File: src/rtl/luma_pkg.sv
// Shared constants and types for the luma_stream RGB-to-grayscale pipeline.
// Holds the 8-fractional-bit luma coefficients, the rounding constant and the
// frame-tracking FSM encoding. Rec.709 constants exist only when the optional
// LUMA_STREAM_709_EN macro is defined.
package luma_pkg;

  localparam int unsigned COEF_FRAC_W = 8;
  localparam int unsigned ROUND_C     = 128;

  typedef enum logic {
    FRAME_START = 1'b0,
    IN_FRAME    = 1'b1
  } frame_state_e;

  typedef struct packed {
    logic [COEF_FRAC_W-1:0] r;
    logic [COEF_FRAC_W-1:0] g;
    logic [COEF_FRAC_W-1:0] b;
  } coef_t;

  localparam coef_t COEF_601 = '{r: 8'd77, g: 8'd150, b: 8'd29};

`ifdef LUMA_STREAM_709_EN
  localparam coef_t COEF_709 = '{r: 8'd54, g: 8'd183, b: 8'd19};

  // Mode 0 selects Rec.601, mode 1 selects Rec.709.
  function automatic coef_t coef_for_mode(input logic mode);
    return mode ? COEF_709 : COEF_601;
  endfunction
`endif

endpackage

File: src/rtl/luma_weighted_sum.sv
// Combinational sum of the three weighted subpixels, rounded and saturated.
// Ports:
//   prod_r_i/prod_g_i/prod_b_i : subpixel x coefficient products (P_SUB_W+8 bits)
//   luma_o                     : rounded, saturated luma (P_SUB_W bits)
module luma_weighted_sum
  import luma_pkg::*;
#(
  parameter int unsigned P_SUB_W = 8
) (
  input  logic [P_SUB_W+COEF_FRAC_W-1:0] prod_r_i,
  input  logic [P_SUB_W+COEF_FRAC_W-1:0] prod_g_i,
  input  logic [P_SUB_W+COEF_FRAC_W-1:0] prod_b_i,
  output logic [P_SUB_W-1:0]             luma_o
);

  localparam int unsigned ACC_W = P_SUB_W + 10;

  logic [ACC_W-1:0] acc_c;
  logic [ACC_W-1:0] scaled_c;

  // Round to nearest, drop the fraction, clamp to the subpixel range.
  always_comb begin
    acc_c    = ACC_W'(prod_r_i) + ACC_W'(prod_g_i) + ACC_W'(prod_b_i) + ACC_W'(ROUND_C);
    scaled_c = acc_c >> COEF_FRAC_W;
    if (scaled_c > ACC_W'({P_SUB_W{1'b1}})) begin
      luma_o = '1;
    end else begin
      luma_o = scaled_c[P_SUB_W-1:0];
    end
  end

endmodule

File: src/rtl/luma_stream.sv
// Two-stage streaming RGB-to-luma converter with valid/ready handshakes.
// Stage 1 registers the three weighted products, stage 2 the rounded luma.
// A two-state FSM tracks frame boundaries; with LUMA_STREAM_709_EN defined it
// also latches I_MODE at the first beat of each frame to pick Rec.601/709.
// Ports:
//   I_CLK, I_RESET          : clock, synchronous active-high reset
//   I_PIXEL/I_VALID/I_LAST  : input beat (R high, G middle, B low subpixel)
//   I_MODE                  : coefficient set for a new frame (0=601, 1=709)
//   O_READY                 : input beat accepted this cycle (combinational)
//   O_PIXEL/O_VALID/O_LAST  : output beat
//   I_READY                 : downstream accepts an output beat
module luma_stream
  import luma_pkg::*;
#(
  parameter int unsigned P_PIXEL_DEPTH = 24
) (
  input  logic                       I_CLK,
  input  logic                       I_RESET,
  input  logic [P_PIXEL_DEPTH-1:0]   I_PIXEL,
  input  logic                       I_VALID,
  input  logic                       I_LAST,
  input  logic                       I_MODE,
  output logic                       O_READY,
  output logic [P_PIXEL_DEPTH/3-1:0] O_PIXEL,
  output logic                       O_VALID,
  output logic                       O_LAST,
  input  logic                       I_READY
);

  localparam int unsigned S    = P_PIXEL_DEPTH / 3;
  localparam int unsigned SP_W = S + COEF_FRAC_W;

  frame_state_e     state_q;
  logic             s1_valid_q;
  logic             s1_last_q;
  logic [SP_W-1:0]  prod_r_q, prod_g_q, prod_b_q;
  logic [SP_W-1:0]  prod_r_d, prod_g_d, prod_b_d;
  logic             o_valid_q;
  logic             o_last_q;
  logic [S-1:0]     o_pixel_q;
  logic [S-1:0]     luma_c;
  logic             en_c;
  coef_t            coef_c;

`ifdef LUMA_STREAM_709_EN
  logic             mode_q;
`else
  logic             unused_mode;
  assign unused_mode = I_MODE;
`endif

  // Pipeline advances whenever the output register is empty or being drained.
  assign en_c    = !o_valid_q || I_READY;
  assign O_READY = en_c || I_RESET;
  assign O_PIXEL = o_pixel_q;
  assign O_VALID = o_valid_q;
  assign O_LAST  = o_last_q;

  // First beat of a frame uses I_MODE directly; later beats use the latched mode.
  always_comb begin
`ifdef LUMA_STREAM_709_EN
    coef_c = coef_for_mode((state_q == FRAME_START) ? I_MODE : mode_q);
`else
    coef_c = COEF_601;
`endif
    prod_r_d = SP_W'(I_PIXEL[3*S-1:2*S]) * SP_W'(coef_c.r);
    prod_g_d = SP_W'(I_PIXEL[2*S-1:S])   * SP_W'(coef_c.g);
    prod_b_d = SP_W'(I_PIXEL[S-1:0])     * SP_W'(coef_c.b);
  end

  luma_weighted_sum #(
    .P_SUB_W (S)
  ) u_weighted_sum (
    .prod_r_i (prod_r_q),
    .prod_g_i (prod_g_q),
    .prod_b_i (prod_b_q),
    .luma_o   (luma_c)
  );

  // Pipeline registers and frame FSM; everything holds while en_c is low.
  always_ff @(posedge I_CLK) begin
    if (I_RESET) begin
      state_q    <= FRAME_START;
      s1_valid_q <= 1'b0;
      s1_last_q  <= 1'b0;
      prod_r_q   <= '0;
      prod_g_q   <= '0;
      prod_b_q   <= '0;
      o_valid_q  <= 1'b0;
      o_last_q   <= 1'b0;
      o_pixel_q  <= '0;
`ifdef LUMA_STREAM_709_EN
      mode_q     <= 1'b0;
`endif
    end else if (en_c) begin
      s1_valid_q <= I_VALID;
      s1_last_q  <= I_VALID && I_LAST;
      prod_r_q   <= prod_r_d;
      prod_g_q   <= prod_g_d;
      prod_b_q   <= prod_b_d;
      o_valid_q  <= s1_valid_q;
      o_last_q   <= s1_last_q;
      o_pixel_q  <= luma_c;
      if (I_VALID) begin
        case (state_q)
          FRAME_START: begin
`ifdef LUMA_STREAM_709_EN
            mode_q <= I_MODE;
`endif
            if (!I_LAST) state_q <= IN_FRAME;
          end
          IN_FRAME: begin
            if (I_LAST) state_q <= FRAME_START;
          end
        endcase
      end
    end
  end

endmodule

File: config.mk
export PLATFORM = ihp-sg13g2
export DESIGN_NAME = luma_stream
export DESIGN_NICKNAME = d
export VERILOG_FILES = /design/src/rtl/luma_pkg.sv /design/src/rtl/luma_weighted_sum.sv /design/src/rtl/luma_stream.sv
export SDC_FILE = /design/constraint.sdc
export NUM_CORES = 1
export LEC_CHECK = 0
export BUFFER_PORTS_ARGS = -buffer_cell sg13g2_buf_2
export CAP_MARGIN = 10
export CORE_ASPECT_RATIO = 0.8
export CORE_MARGIN = 25
export CORE_UTILIZATION = 58
export CTS_CLUSTER_SIZE = 8
export DETAILED_ROUTE_END_ITERATION = 10
export PLACE_DENSITY = 0.79
export SLEW_MARGIN = 20
export SYNTH_ARGS = -nofsm -noshare
export SYNTH_HDL_FRONTEND = slang
export SYNTH_SLANG_ARGS = --single-unit
File: constraint.sdc
create_clock -name I_CLK -period 2.4 [get_ports I_CLK]
set_input_delay 0.24 -clock I_CLK [delete_from_list [all_inputs] [get_ports I_CLK]]
set_output_delay 0.24 -clock I_CLK [all_outputs]
set_load 0.005 [all_outputs]
# Word level (Yosys, flattened, before mapping)
# Index checks and enable logic that the tools add are counted.
# word_totals
word_cells	20
ff_bits	55
out_inout_bits	11
# classes
magnitude_cmp	1
mux	1
multipliers	3
n_reduce_logical	4
add_sub_neg	3
# ops
cell	count
multiplier 8 x 7 -> 15 bit, second input constant	2
adder 18 x 13 -> 18 bit	1
adder 18 x 8 -> 18 bit, second input constant	1
adder 15 x 16 -> 17 bit	1
multiplier 8 x 5 -> 13 bit, second input constant	1
greater-than comparator 10 x 8 -> 1 bit, second input constant	1
2-to-1 mux 8 bit	1
logical OR 1 bit	2
logical AND 1 bit	1
logical NOT 1 bit	1

# Longest topological paths before layout
# Gate-level depths: netlist (run 1).
# logic_depth
word_depth	5
ltp_mapped	19
ltp_nobuf	14

# Modules after synthesis
# Synthesis (run 1) repeated with hierarchy kept, for this count alone.
# hier_totals
hier_cells	1153
hier_area_um2	13443.6
# modules_own_cells
module	instances	area_each_um2	cells_each	seq_area_each_um2
luma_stream	1	10785.8	897	2694.4
luma_weighted_sum	1	2657.8	256	0.0

# Least setup slack after synthesis (run 1)
# OpenSTA, ideal clock, no wires.
# synth_timing
kind	reg-to-reg
startpoint	reg prod_g_q[1]
endpoint	reg o_pixel_q[6], in the netlist O_PIXEL[6]
n_path_buf	2
path_slack_ps	100
synth_period_minus_slack_ps	2300
t_arrival_ps	2173
setup_ps	127
path_stages_with_launch	17
t_required_ps	2273
path_cell_list	dfrbpq_1 > a22oi_1 > buf_4 > o21ai_1 > nand2_2 > a21oi_2 > o21ai_1 > a221oi_1 > a221oi_1 > or3_2 > a221oi_1 > or4_1 > nand4_1 > buf_4 > mux2_1 > nand3b_1 > o21ai_1
# synth_via
elab_chain_len	5
# synth_lines
element	line	source
from (decl)	luma_stream.sv:36	logic [SP_W-1:0] prod_r_q, prod_g_q, prod_b_q;
from (signal assigned)	luma_stream.sv:99	prod_g_q <= prod_g_d;
adder 15 x 16 -> 17 bit *	luma_weighted_sum.sv:23	acc_c = ACC_W'(prod_r_i) + ACC_W'(prod_g_i) + ACC_W'(prod_b_i) + ACC_W'(ROUND_C);
adder 18 x 13 -> 18 bit *	luma_weighted_sum.sv:23	
adder 18 x 8 -> 18 bit *	luma_weighted_sum.sv:23	
greater-than comparator 10 x 8 -> 1 bit	luma_weighted_sum.sv:25	if (scaled_c > ACC_W'({P_SUB_W{1'b1}})) begin
2-to-1 mux 8 bit *	luma_weighted_sum.sv:25	
to (signal assigned)	luma_stream.sv:103	o_pixel_q <= luma_c;
to (decl)	luma_stream.sv:40	logic [S-1:0] o_pixel_q;
# Mark *: on every way between the ends. The rest lies on a longest branch, timed or not.
# A chain may end at the register's enable or synchronous reset.

# Worst setup path in the final report (run 1)
# layout_timing
startpoint	reg prod_g_q[2]
endpoint	reg o_pixel_q[6], in the netlist O_PIXEL[6]
# The elaborated chain is that of the path after synthesis.

==> run metrics, run 1 <==
max_slew headroom 86.91%; Setup crit start kind flop; Post-Syn Area per Cell about 12 um2; Slowest Stage Delay on Critical Path 220 ps; Max IR drop VDD 0.01236 V; Buffers on Ports 39; NetSw 1398 uW; Worst Max-Slew Pin Slew 328.2 ps; htree depth 3; Sw Share 35.32%; Setup CP Type reg2reg; unrepaired setup endpoints after global routing yes; vias in the first global route 7515; Avg WL per Cell 20.27 um; final hold vios 0; core box area 21160 um2; R2R cell count 19; #FFs+latches synth 55; row cnt 34; HP Class in2reg; sequential element share of the synthesized area 21.30%; pre-CTS worst setup slack -94.74 ps; die width 215.1 um; synthesized area 12650 um2; initial antenna violation count 0; Clk network pwr share 12.8%; Final ANT Viol Nets 0; crit path cell chain buf_4 -> nor2_2 -> buf_1 -> nor4_2 -> a221oi_1 -> a22oi_1 -> o21ai_1 -> buf_1 -> a221oi_1 -> buf_2 -> a21oi_2 -> a21o_1 -> a221oi_1 -> or4_1 -> nand4_1 -> buf_4 -> mux2_1 -> nand3b_1 -> o21ai_1; n_taps 0; DR iter-0 viols 498; setup violators final 8; synth-to-layout area growth 12.51%; r2r endpoint O_PIXEL[6]; Critical R2R Launch prod_g_q[2]; DRC 0; CP Launch Point prod_g_q[2]; vias per inst 6.050; min Tclk post-route 2567 ps; critical path depth 19; P_leak 0.4930 uW; io pins 41; TritonCTS sink count 55; CP max FO 5; Yosys warning total 1; buffers plus inverters on the worst setup path 5; placed cells 1232; GRT Residual Overflow 0; largest net degree at the start of global routing 9; share of cells above drive strength 1 8.668%; total clock buffers created by CTS 9; Slew Viols, Final 0; PD cells 278.3 nW/um2; Final period util 107.0%; combinational power share a little under half; CP top delay family compound AO/OA/AOI/OAI gates; CTS tree done; Max Clk Rate 389.5 MHz; GR Util All Layers 8.636%; root cell of the clock tree buf_8; Skew-Pair Late Insertion Delay 180 ps; Hold EP s1_last_q; CTS max path bufs 2; max-fanout violation count 0; Worst-path clk slew 40 ps; HPWL Detailed 20170 um; CP Capture Type flop; CP Data Required Time 2460 ps; Ant. Diodes 0; Routed WL 25730 um; Worst Path Arrival ~2600 ps; Hold Crit Depth 3; RD Place Congestion 0.4692; failing checks setup timing; via count 7677; initial core utilization roughly three fifths; Flop pwr share 39.1%; Max Cap Viol 0; status complete, but fails checks; Mapped Cells 1085; Clock Skew between 9 and 10 ps; Die Y 182.1 um; worst reg2reg setup slack -170 ps; Netlist cell types 39; die area ~39000 um2; first-pass GRT wire length 42620 um; number of detailed-route iterations in the first pass 4; final core occ 67.25%; Worst path slowest cell a221oi_1; cell mode on critical path a221oi_1; HP Start I_LAST; Post-Layout Cell Count 1269; setup ws final -167.1 ps; Layout Nets 1300; total power about 4000 uW; Internal approximately 2600 uW
## worst max-delay path by stage
stage                            end  slack, ps
after global routing      O_PIXEL[6]       -360
after floorplan           O_PIXEL[6]        100
after detailed placement  O_PIXEL[6]        -90
after CTS                 O_PIXEL[3]        -30
after global placement    O_PIXEL[5]        -40
final                     O_PIXEL[6]       -170
## cell type report
class | count | area (um2)
inverters | 47 | 257.6
clock buffers | 9 | 212.3
tie cells | 55 | 399.2
flip-flops and latches | 55 | 2702
repair buffers | 218 | 1704
clock inverters | 1 | 5.443
multi-input cells | 884 | 8950
fillers | 1158 | 6929
## worst register-to-register path, stage by stage (launching register included)
cell and delay (ps):
dfrbpq_2 200, buf_4 90, nor2_2 50, buf_1 100, nor4_2 150, a221oi_1 70, a22oi_1 110, o21ai_1 100
buf_1 80, a221oi_1 220, buf_2 150, a21oi_2 50, a21o_1 130, a221oi_1 220, or4_1 180, nand4_1 130
buf_4 130, mux2_1 130, nand3b_1 80, o21ai_1 80
## repair_timing
item | CTS | global route
setup buffers | 16 | 12
hold endpoints to repair | 0 | 0
hold buffers | 0 | 0
cloned | 0 | 0
endpoints found under the setup margin | 8 | 8
pin swaps | 19 | 26
gates resized for setup | 13 | 19
## logic make-up (layout without fill, tap and decap cells)
family	Yosys count	count (layout)	share of synthesized area [%]
other	1	55	0.05739
DFF	55	55	21.30
muxes	11	11	1.578
and+or+nand+nor	460	460	31.42
xor gates and xnor gates	112	112	12.85
AOI/OAI and AO/OA	301	301	23.99
buffers and inverters	145	275	8.794
## power groups by stage
| stage | Sequential [uW] | Clock [uW] | Combinational [uW] |
|---|---|---|---|
| 6_report | 1550 | 508 | 1900 |
| 5_1_grt | 1570 | 551 | 2110 |
| 4_1_cts | 1550 | 518 | 1780 |
| 3_5_place_dp | 1560 | 0 | 1720 |
| 3_3_place_gp | 1550 | 0 | 1670 |
| 2_1_floorplan | 1500 | 0 | 1350 |
## metal layers
layer,wire length (um),GRT usage (%)
Metal3,11330,14.09
Metal5,20,0
Metal2,13370,20.98
Metal4,1008,0.1440
## placed cells by master, fill, tap and decap left out, types with 25 or more instances in the layout
cell,instances
dfrbpq_1,51
nand2_1,111
buf_2,55
nand3_1,25
xor2_1,26
a221oi_1,27
nor2_1,118
nand2b_1,42
tiehi,55
a21oi_1,114
buf_1,160
xnor2_1,86
a22oi_1,30
inv_1,47
o21ai_1,98
nor3_1,40
## stage by stage
step	cell area [um2]	hold WS, ps	setup TNS [ps]
2_1_floorplan	13040	270.1	0
3_3_place_gp	13670	284.7	-251.9
3_5_place_dp	13670	289.6	-654.4
4_1_cts	14070	234.1	-138.5
5_1_grt	14230	245.9	-2669
6_report	14230	244.5	-1207
## sequential cells by signal, indices dropped and copies added (netlist names)
register / count
s1_valid_q: 1
s1_last_q: 1
prod_b_q: 13
O_VALID: 1
O_LAST: 1
prod_g_q: 15
prod_r_q: 15
O_PIXEL: 8
## synthesized netlist by cell type
library cell / number / share of area (%)
a21o_1: 24 / 2.4
a21oi_1: 119 / 8.5
a21oi_2: 3 / 0.34
a221oi_1: 27 / 3.1
a22oi_1: 30 / 2.6
and2_1: 19 / 1.4
and3_1: 8 / 0.80
and4_2: 1 / 0.13
buf_1: 81 / 4.6
buf_2: 3 / 0.22
buf_4: 10 / 1.1
buf_8: 4 / 0.75
dfrbpq_1: 55 / 21
inv_1: 46 / 2.0
inv_2: 1 / 0.057
mux2_1: 11 / 1.6
nand2_1: 112 / 6.4
nand2_2: 2 / 0.17
nand2b_1: 43 / 3.1
nand2b_2: 2 / 0.23
nand3_1: 25 / 1.8
nand3b_1: 8 / 0.80
nand4_1: 15 / 1.3
nor2_1: 120 / 6.9
nor2_2: 2 / 0.17
nor2b_1: 25 / 1.8
nor3_1: 42 / 3.0
nor3_2: 1 / 0.13
nor4_1: 7 / 0.60
nor4_2: 3 / 0.52
o21ai_1: 98 / 7.0
or2_1: 11 / 0.79
or2_2: 3 / 0.26
or3_1: 7 / 0.70
or3_2: 2 / 0.23
or4_1: 2 / 0.23
tiehi: 1 / 0.057
xnor2_1: 86 / 9.9
xor2_1: 26 / 3.0
No activity file was read; power rests on OpenSTA's default activity.
==> inputs of run 2 (changes only) <==
Settings changed: RECOVER_POWER set to 50.
==> run metrics, run 2 (synthesis results as in run 1) <==
max_slew headroom 87.25% (+0.34 points); share of cells above drive strength 1 7.644% (-1.0 points); Metal2 WL 13350 um (-0.13%); CP Capture Type flop; Max IR drop VDD 0.01240 V (+0.33%); Worst Max-Slew Pin Slew 319.7 ps (-8.508 ps); r2r endpoint O_PIXEL[6]; placed cells 1232 (unchanged); DR iter-0 viols 511 (+2.6%); DR WL Metal4 1001 um (-0.69%); via count 7658 (-0.25%); root cell of the clock tree buf_8; htree depth 3 (unchanged); Routed WL 25720 um (about the same); n_taps 0 (unchanged); vias per inst 6.035 (-0.25%); number of detailed-route iterations in the first pass 5 (+1); failing checks setup timing; design area 14210 um2 (-0.17%); final hold vios 0 (unchanged); status complete, but fails checks; number of fillers in the final layout 1168 (+0.86%); Skew-Pair Late Insertion Delay 180 ps (about the same); Final ANT Viol Nets 0 (unchanged); Avg WL per Cell 20.26 um (about the same); initial antenna violation count 0 (unchanged); Metal3 wire length 11340 um (+0.12%); first-pass GRT wire length 42620 um (unchanged); die area 39170 um2 (unchanged); cell mode on critical path a221oi_1; CP Data Required Time 2460 ps (about the same); CTS max path bufs 2 (unchanged); Worst-path clk slew 40 ps (about the same); Post-Layout Cell Count 1269 (unchanged); Slew Viols, Final 0 (unchanged); CP Launch Point prod_g_q[2]; GRT Residual Overflow 0 (unchanged); Worst Setup EP O_PIXEL[6]; most common cell after layout, fill and taps aside buf_1; setup violators final 8 (unchanged); TritonCTS sink count 55 (unchanged); most frequent cells in the layout buf_1 (173), nor2_1 (118), a21oi_1 (114), nand2_1 (111), o21ai_1 (98); crit path cell chain buf_4 -> nor2_2 -> buf_1 -> nor4_2 -> a221oi_1 -> a22oi_1 -> o21ai_1 -> buf_1 -> a221oi_1 -> buf_2 -> a21oi_2 -> a21o_1 -> a221oi_1 -> or4_1 -> nand4_1 -> buf_4 -> mux2_1 -> nand3b_1 -> o21ai_1; Setup CP Type reg2reg; Clock Skew 8.348 ps (-0.8841 ps); io pins 41 (unchanged); Layout Nets 1300 (unchanged); HP Class in2reg; placed inst area 13670 um2 (unchanged); Buffers on Ports 39 (unchanged); R2R cell count 19 (unchanged); GR Util All Layers 8.636% (unchanged); setup ws final -170.4 ps (-3.326 ps); total clock buffers created by CTS 9 (unchanged); HPWL Detailed 20170 um (unchanged); PD cells 278.1 nW/um2 (about the same); P_leak 0.4924 uW (-0.13%); min Tclk post-route 2570 ps (+3.326 ps); max-fanout violation count 0 (unchanged); Ant. Diodes 0 (unchanged); RD Place Congestion 0.4692 (unchanged); DRC 0 (unchanged); Slowest Stage Delay on Critical Path 220 ps (about the same); total negative setup slack -1213 ps (-5.920 ps); hold slack 244.5 ps (+0.003000 ps); Max Cap Viol 0 (unchanged); largest net degree at the start of global routing 9 (unchanged); Critical R2R Launch prod_g_q[2]; synth-to-layout area growth 12.32%; Die Y 182.1 um (unchanged); CP max FO 5 (unchanged); worst reg2reg setup slack -170 ps (about the same); Final period util 107.1% (+0.14 points); die width 215.1 um (unchanged); core box area 21160 um2 (unchanged); unrepaired setup endpoints after global routing yes; row cnt 34 (unchanged); vias in the first global route 7515 (unchanged); Worst Path Arrival 2630 ps (about the same); CTS tree done; Worst path slowest cell a221oi_1; initial core utilization 59.78% (unchanged); Largest regs prod_g_q: 15 flops, prod_r_q: 15 flops, prod_b_q: 13 flops; Max Clk Rate 389.0 MHz (-0.13%); Setup crit start kind flop
==> run 2: cell types whose count changed in the layout (fill, tap and decap cells not counted) <==
cell / previous run / this run
buf_1: 160 / 173
buf_2: 55 / 42
==> run 2: what timing repair did <==
item	4_1_cts	5_1_grt
pin swaps	19	26
resized for setup	13	19
cloned	0	0
setup buffers	16	12
hold buffers	0	0
endpoints found under the setup margin	8	8
==> run 2: metrics by stage <==
step                util (%)  setup WS (ps)  total power [uW]
detailed placement     64.60         -94.74              3278
global route           67.14         -364.2              4221
global placement       64.60         -38.65              3222
floorplan                  -          100.2              2851
finish                 67.14         -170.4              3951
CTS                    66.47         -29.90              3844
==> run 2: final cells by class <==
cell class	instances	area, um2	area share [%]
tie	55	399.2	2.810
timing repair buffer	218	1680	11.83
inverter	47	257.6	1.814
clock inverter	1	5.443	0.03831
sequential	55	2702	19.02
multi-input combinational	884	8950	63.00
clock buffer	9	212.3	1.494
==> run 2: critical path, delay by kind of cell, from the launching register on <==
| family | cells | cell delay [ps] |
|---|---|---|
| muxes | 1 | 130 |
| buffers and inverters | 5 | 560 |
| AOI/OAI and AO/OA | 8 | 980 |
| DFF | 1 | 200 |
| and+or+nand+nor | 5 | 590 |
==> run 2: worst min-delay path by stage <==
stage,start,to,slack [ps],cells after the start
after floorplan,s1_valid_q,O_VALID,270,2
after global placement,O_LAST,O_LAST,280,2
after detailed placement,s1_last_q,s1_last_q,290,2
after CTS,I_LAST,s1_last_q,230,3
after global routing,I_LAST,s1_last_q,250,3
final,I_LAST,s1_last_q,240,3
==> run 2: power breakdown <==
part           switching, uW  internal (uW)  total [uW]
logic                   1070            830        1900
clock network            228            278         506
registers                104           1450        1550
total                   1400           2550        3950
==> run 2: per-layer routing <==
layer   global-route usage [%]  vias up  part of all wire, %
Metal2                   20.98     3377                   52
Metal3                   14.09      230                   44
Metal5                       0        -                0.078
Metal4                  0.1440        5                  3.9
Metal1                       -     4046                    -
==> inputs of run 3 (changes only) <==
Settings changed: RECOVER_POWER 50 to 25.
==> run metrics, run 3 (synthesis results as in run 1) <==
Post-Layout Cell Count 1269 (unchanged); CP max FO 5 (unchanged); Avg WL per Cell 20.26 um (about the same); CP Data Required Time 2460 ps (about the same); htree depth 3 (unchanged); Skew-Pair Late Insertion Delay 180 ps (about the same); placed cells 1232 (unchanged); HPWL Detailed 20170 um (unchanged); Setup crit start kind flop; initial antenna violation count 0 (unchanged); GR Util All Layers 8.636% (unchanged); vias in the first global route 7515 (unchanged); hold slack 244.5 ps (+0.06700 ps); Die Y 182.1 um (unchanged); Setup CP Type reg2reg; GRT Residual Overflow 0 (unchanged); setup violators final 8 (unchanged); Ant. Diodes 0 (unchanged); largest net degree at the start of global routing 9 (unchanged); Layout Nets 1300 (unchanged); Routed WL 25710 um (about the same); row cnt 34 (unchanged); HP Class in2reg; max_slew headroom 87.25% (unchanged); setup ws final -170.4 ps (+0.01000 ps); DR iter-0 viols 510 (-0.20%); Buffers on Ports 39 (unchanged); TritonCTS sink count 55 (unchanged); most frequent cells in the layout buf_1 (170), nor2_1 (118), a21oi_1 (114), nand2_1 (111), o21ai_1 (98); most common cell after layout, fill and taps aside buf_1; vias per inst 6.032 (about the same); Max Cap Viol 0 (unchanged); P_leak 0.4926 uW (about the same); status complete, but fails checks; total clock buffers created by CTS 9 (unchanged); Max IR drop VDD 0.01240 V (unchanged); die width 215.1 um (unchanged); max-fanout violation count 0 (unchanged); Worst Path Arrival 2630 ps (about the same); Worst-path clk slew 40 ps (about the same); via count 7655 (-0.039%); Metal2 WL 13350 um (about the same); Largest regs prod_g_q: 15 flops, prod_r_q: 15 flops, prod_b_q: 13 flops; CTS tree done; Final period util 107.1% (about the same); Worst Max-Slew Pin Slew 319.7 ps (unchanged); final core occ 67.17% (about the same); RD Place Congestion 0.4692 (unchanged); n_taps 0 (unchanged); DR WL Metal4 1001 um (unchanged); Final ANT Viol Nets 0 (unchanged); Metal3 wire length 11340 um (about the same); initial core utilization 59.78% (unchanged); Slew Viols, Final 0 (unchanged); CTS max path bufs 2 (unchanged); DRC 0 (unchanged); root cell of the clock tree buf_8; PD cells 278.0 nW/um2 (about the same); number of detailed-route iterations in the first pass 5 (unchanged); Clock Skew 8.357 ps (+0.008810 ps); core box area 21160 um2 (unchanged); Max Clk Rate 389.0 MHz (about the same); share of cells above drive strength 1 7.880% (+0.24 points); synth-to-layout area growth 12.37% (about the same); final hold vios 0 (unchanged); io pins 41 (unchanged); CP Capture Type flop; unrepaired setup endpoints after global routing yes; first-pass GRT wire length 42620 um (unchanged); CTS Hold Buffers Added 0 (unchanged); die area 39170 um2 (unchanged); failing checks setup timing; min Tclk post-route 2570 ps (-0.01000 ps)
[run 3: what timing repair did]
action / in CTS / in global routing
setup buffers: 16 / 12
gates resized for setup: 13 / 19
setup endpoints to repair: 8 / 8
pin swaps: 19 / 26
[run 3: final cells by class]
cell class	instances	area, um2
Clock buffer	9	212.3
Clock inverter	1	5.443
Fill cell	1166	6947
Inverter	47	257.6
Multi-Input combinational cell	884	8950
Sequential cell	55	2702
Tie cell	55	399.2
Timing Repair Buffer	218	1686
[run 3: report_power, final]
group	switching (uW)	internal [uW]	total [uW]
combinational	1070	830	1900
clock	228	278	506
sequential	104	1450	1550
total	1400	2550	3950
[run 3: final timing paths]
path	to	from	cells past startpoint	slack, ps
max	O_PIXEL[6]	prod_g_q[2]	19	-170
min	s1_last_q	I_LAST	3	240
max reg2reg	O_PIXEL[6]	prod_g_q[2]	19	-170
min reg2reg	s1_last_q	s1_last_q	2	290
[run 3: per-layer routing]
metal   vias up  GRT usage, %  part of all wire [%]
Metal4        5        0.1440                   3.9
Metal5        -             0                 0.078
Metal1     4046             -                     -
Metal3      229         14.09                    44
Metal2     3375         20.98                    52
[run 3: critical path: stages, from the launching register on]
cell and delay (ps):
dfrbpq_2 200, buf_4 100, nor2_2 50, buf_1 100, nor4_2 150, a221oi_1 70, a22oi_1 110, o21ai_1 100
buf_1 80, a221oi_1 220, buf_2 150, a21oi_2 50, a21o_1 130, a221oi_1 220, or4_1 180, nand4_1 130
buf_4 130, mux2_1 130, nand3b_1 80, o21ai_1 80
[run 3: metrics by stage]
| step | total power (uW) | instance area, um2 | TNS (ps) | setup WS, ps |
|---|---|---|---|---|
| floorplan | 2851 | 13040 | 0 | 100.2 |
| global placement | 3222 | 13670 | -251.9 | -38.65 |
| detailed placement | 3278 | 13670 | -654.4 | -94.74 |
| CTS | 3844 | 14070 | -138.5 | -29.90 |
| global route | 4221 | 14210 | -2669 | -364.2 |
| finish | 3952 | 14210 | -1213 | -170.4 |
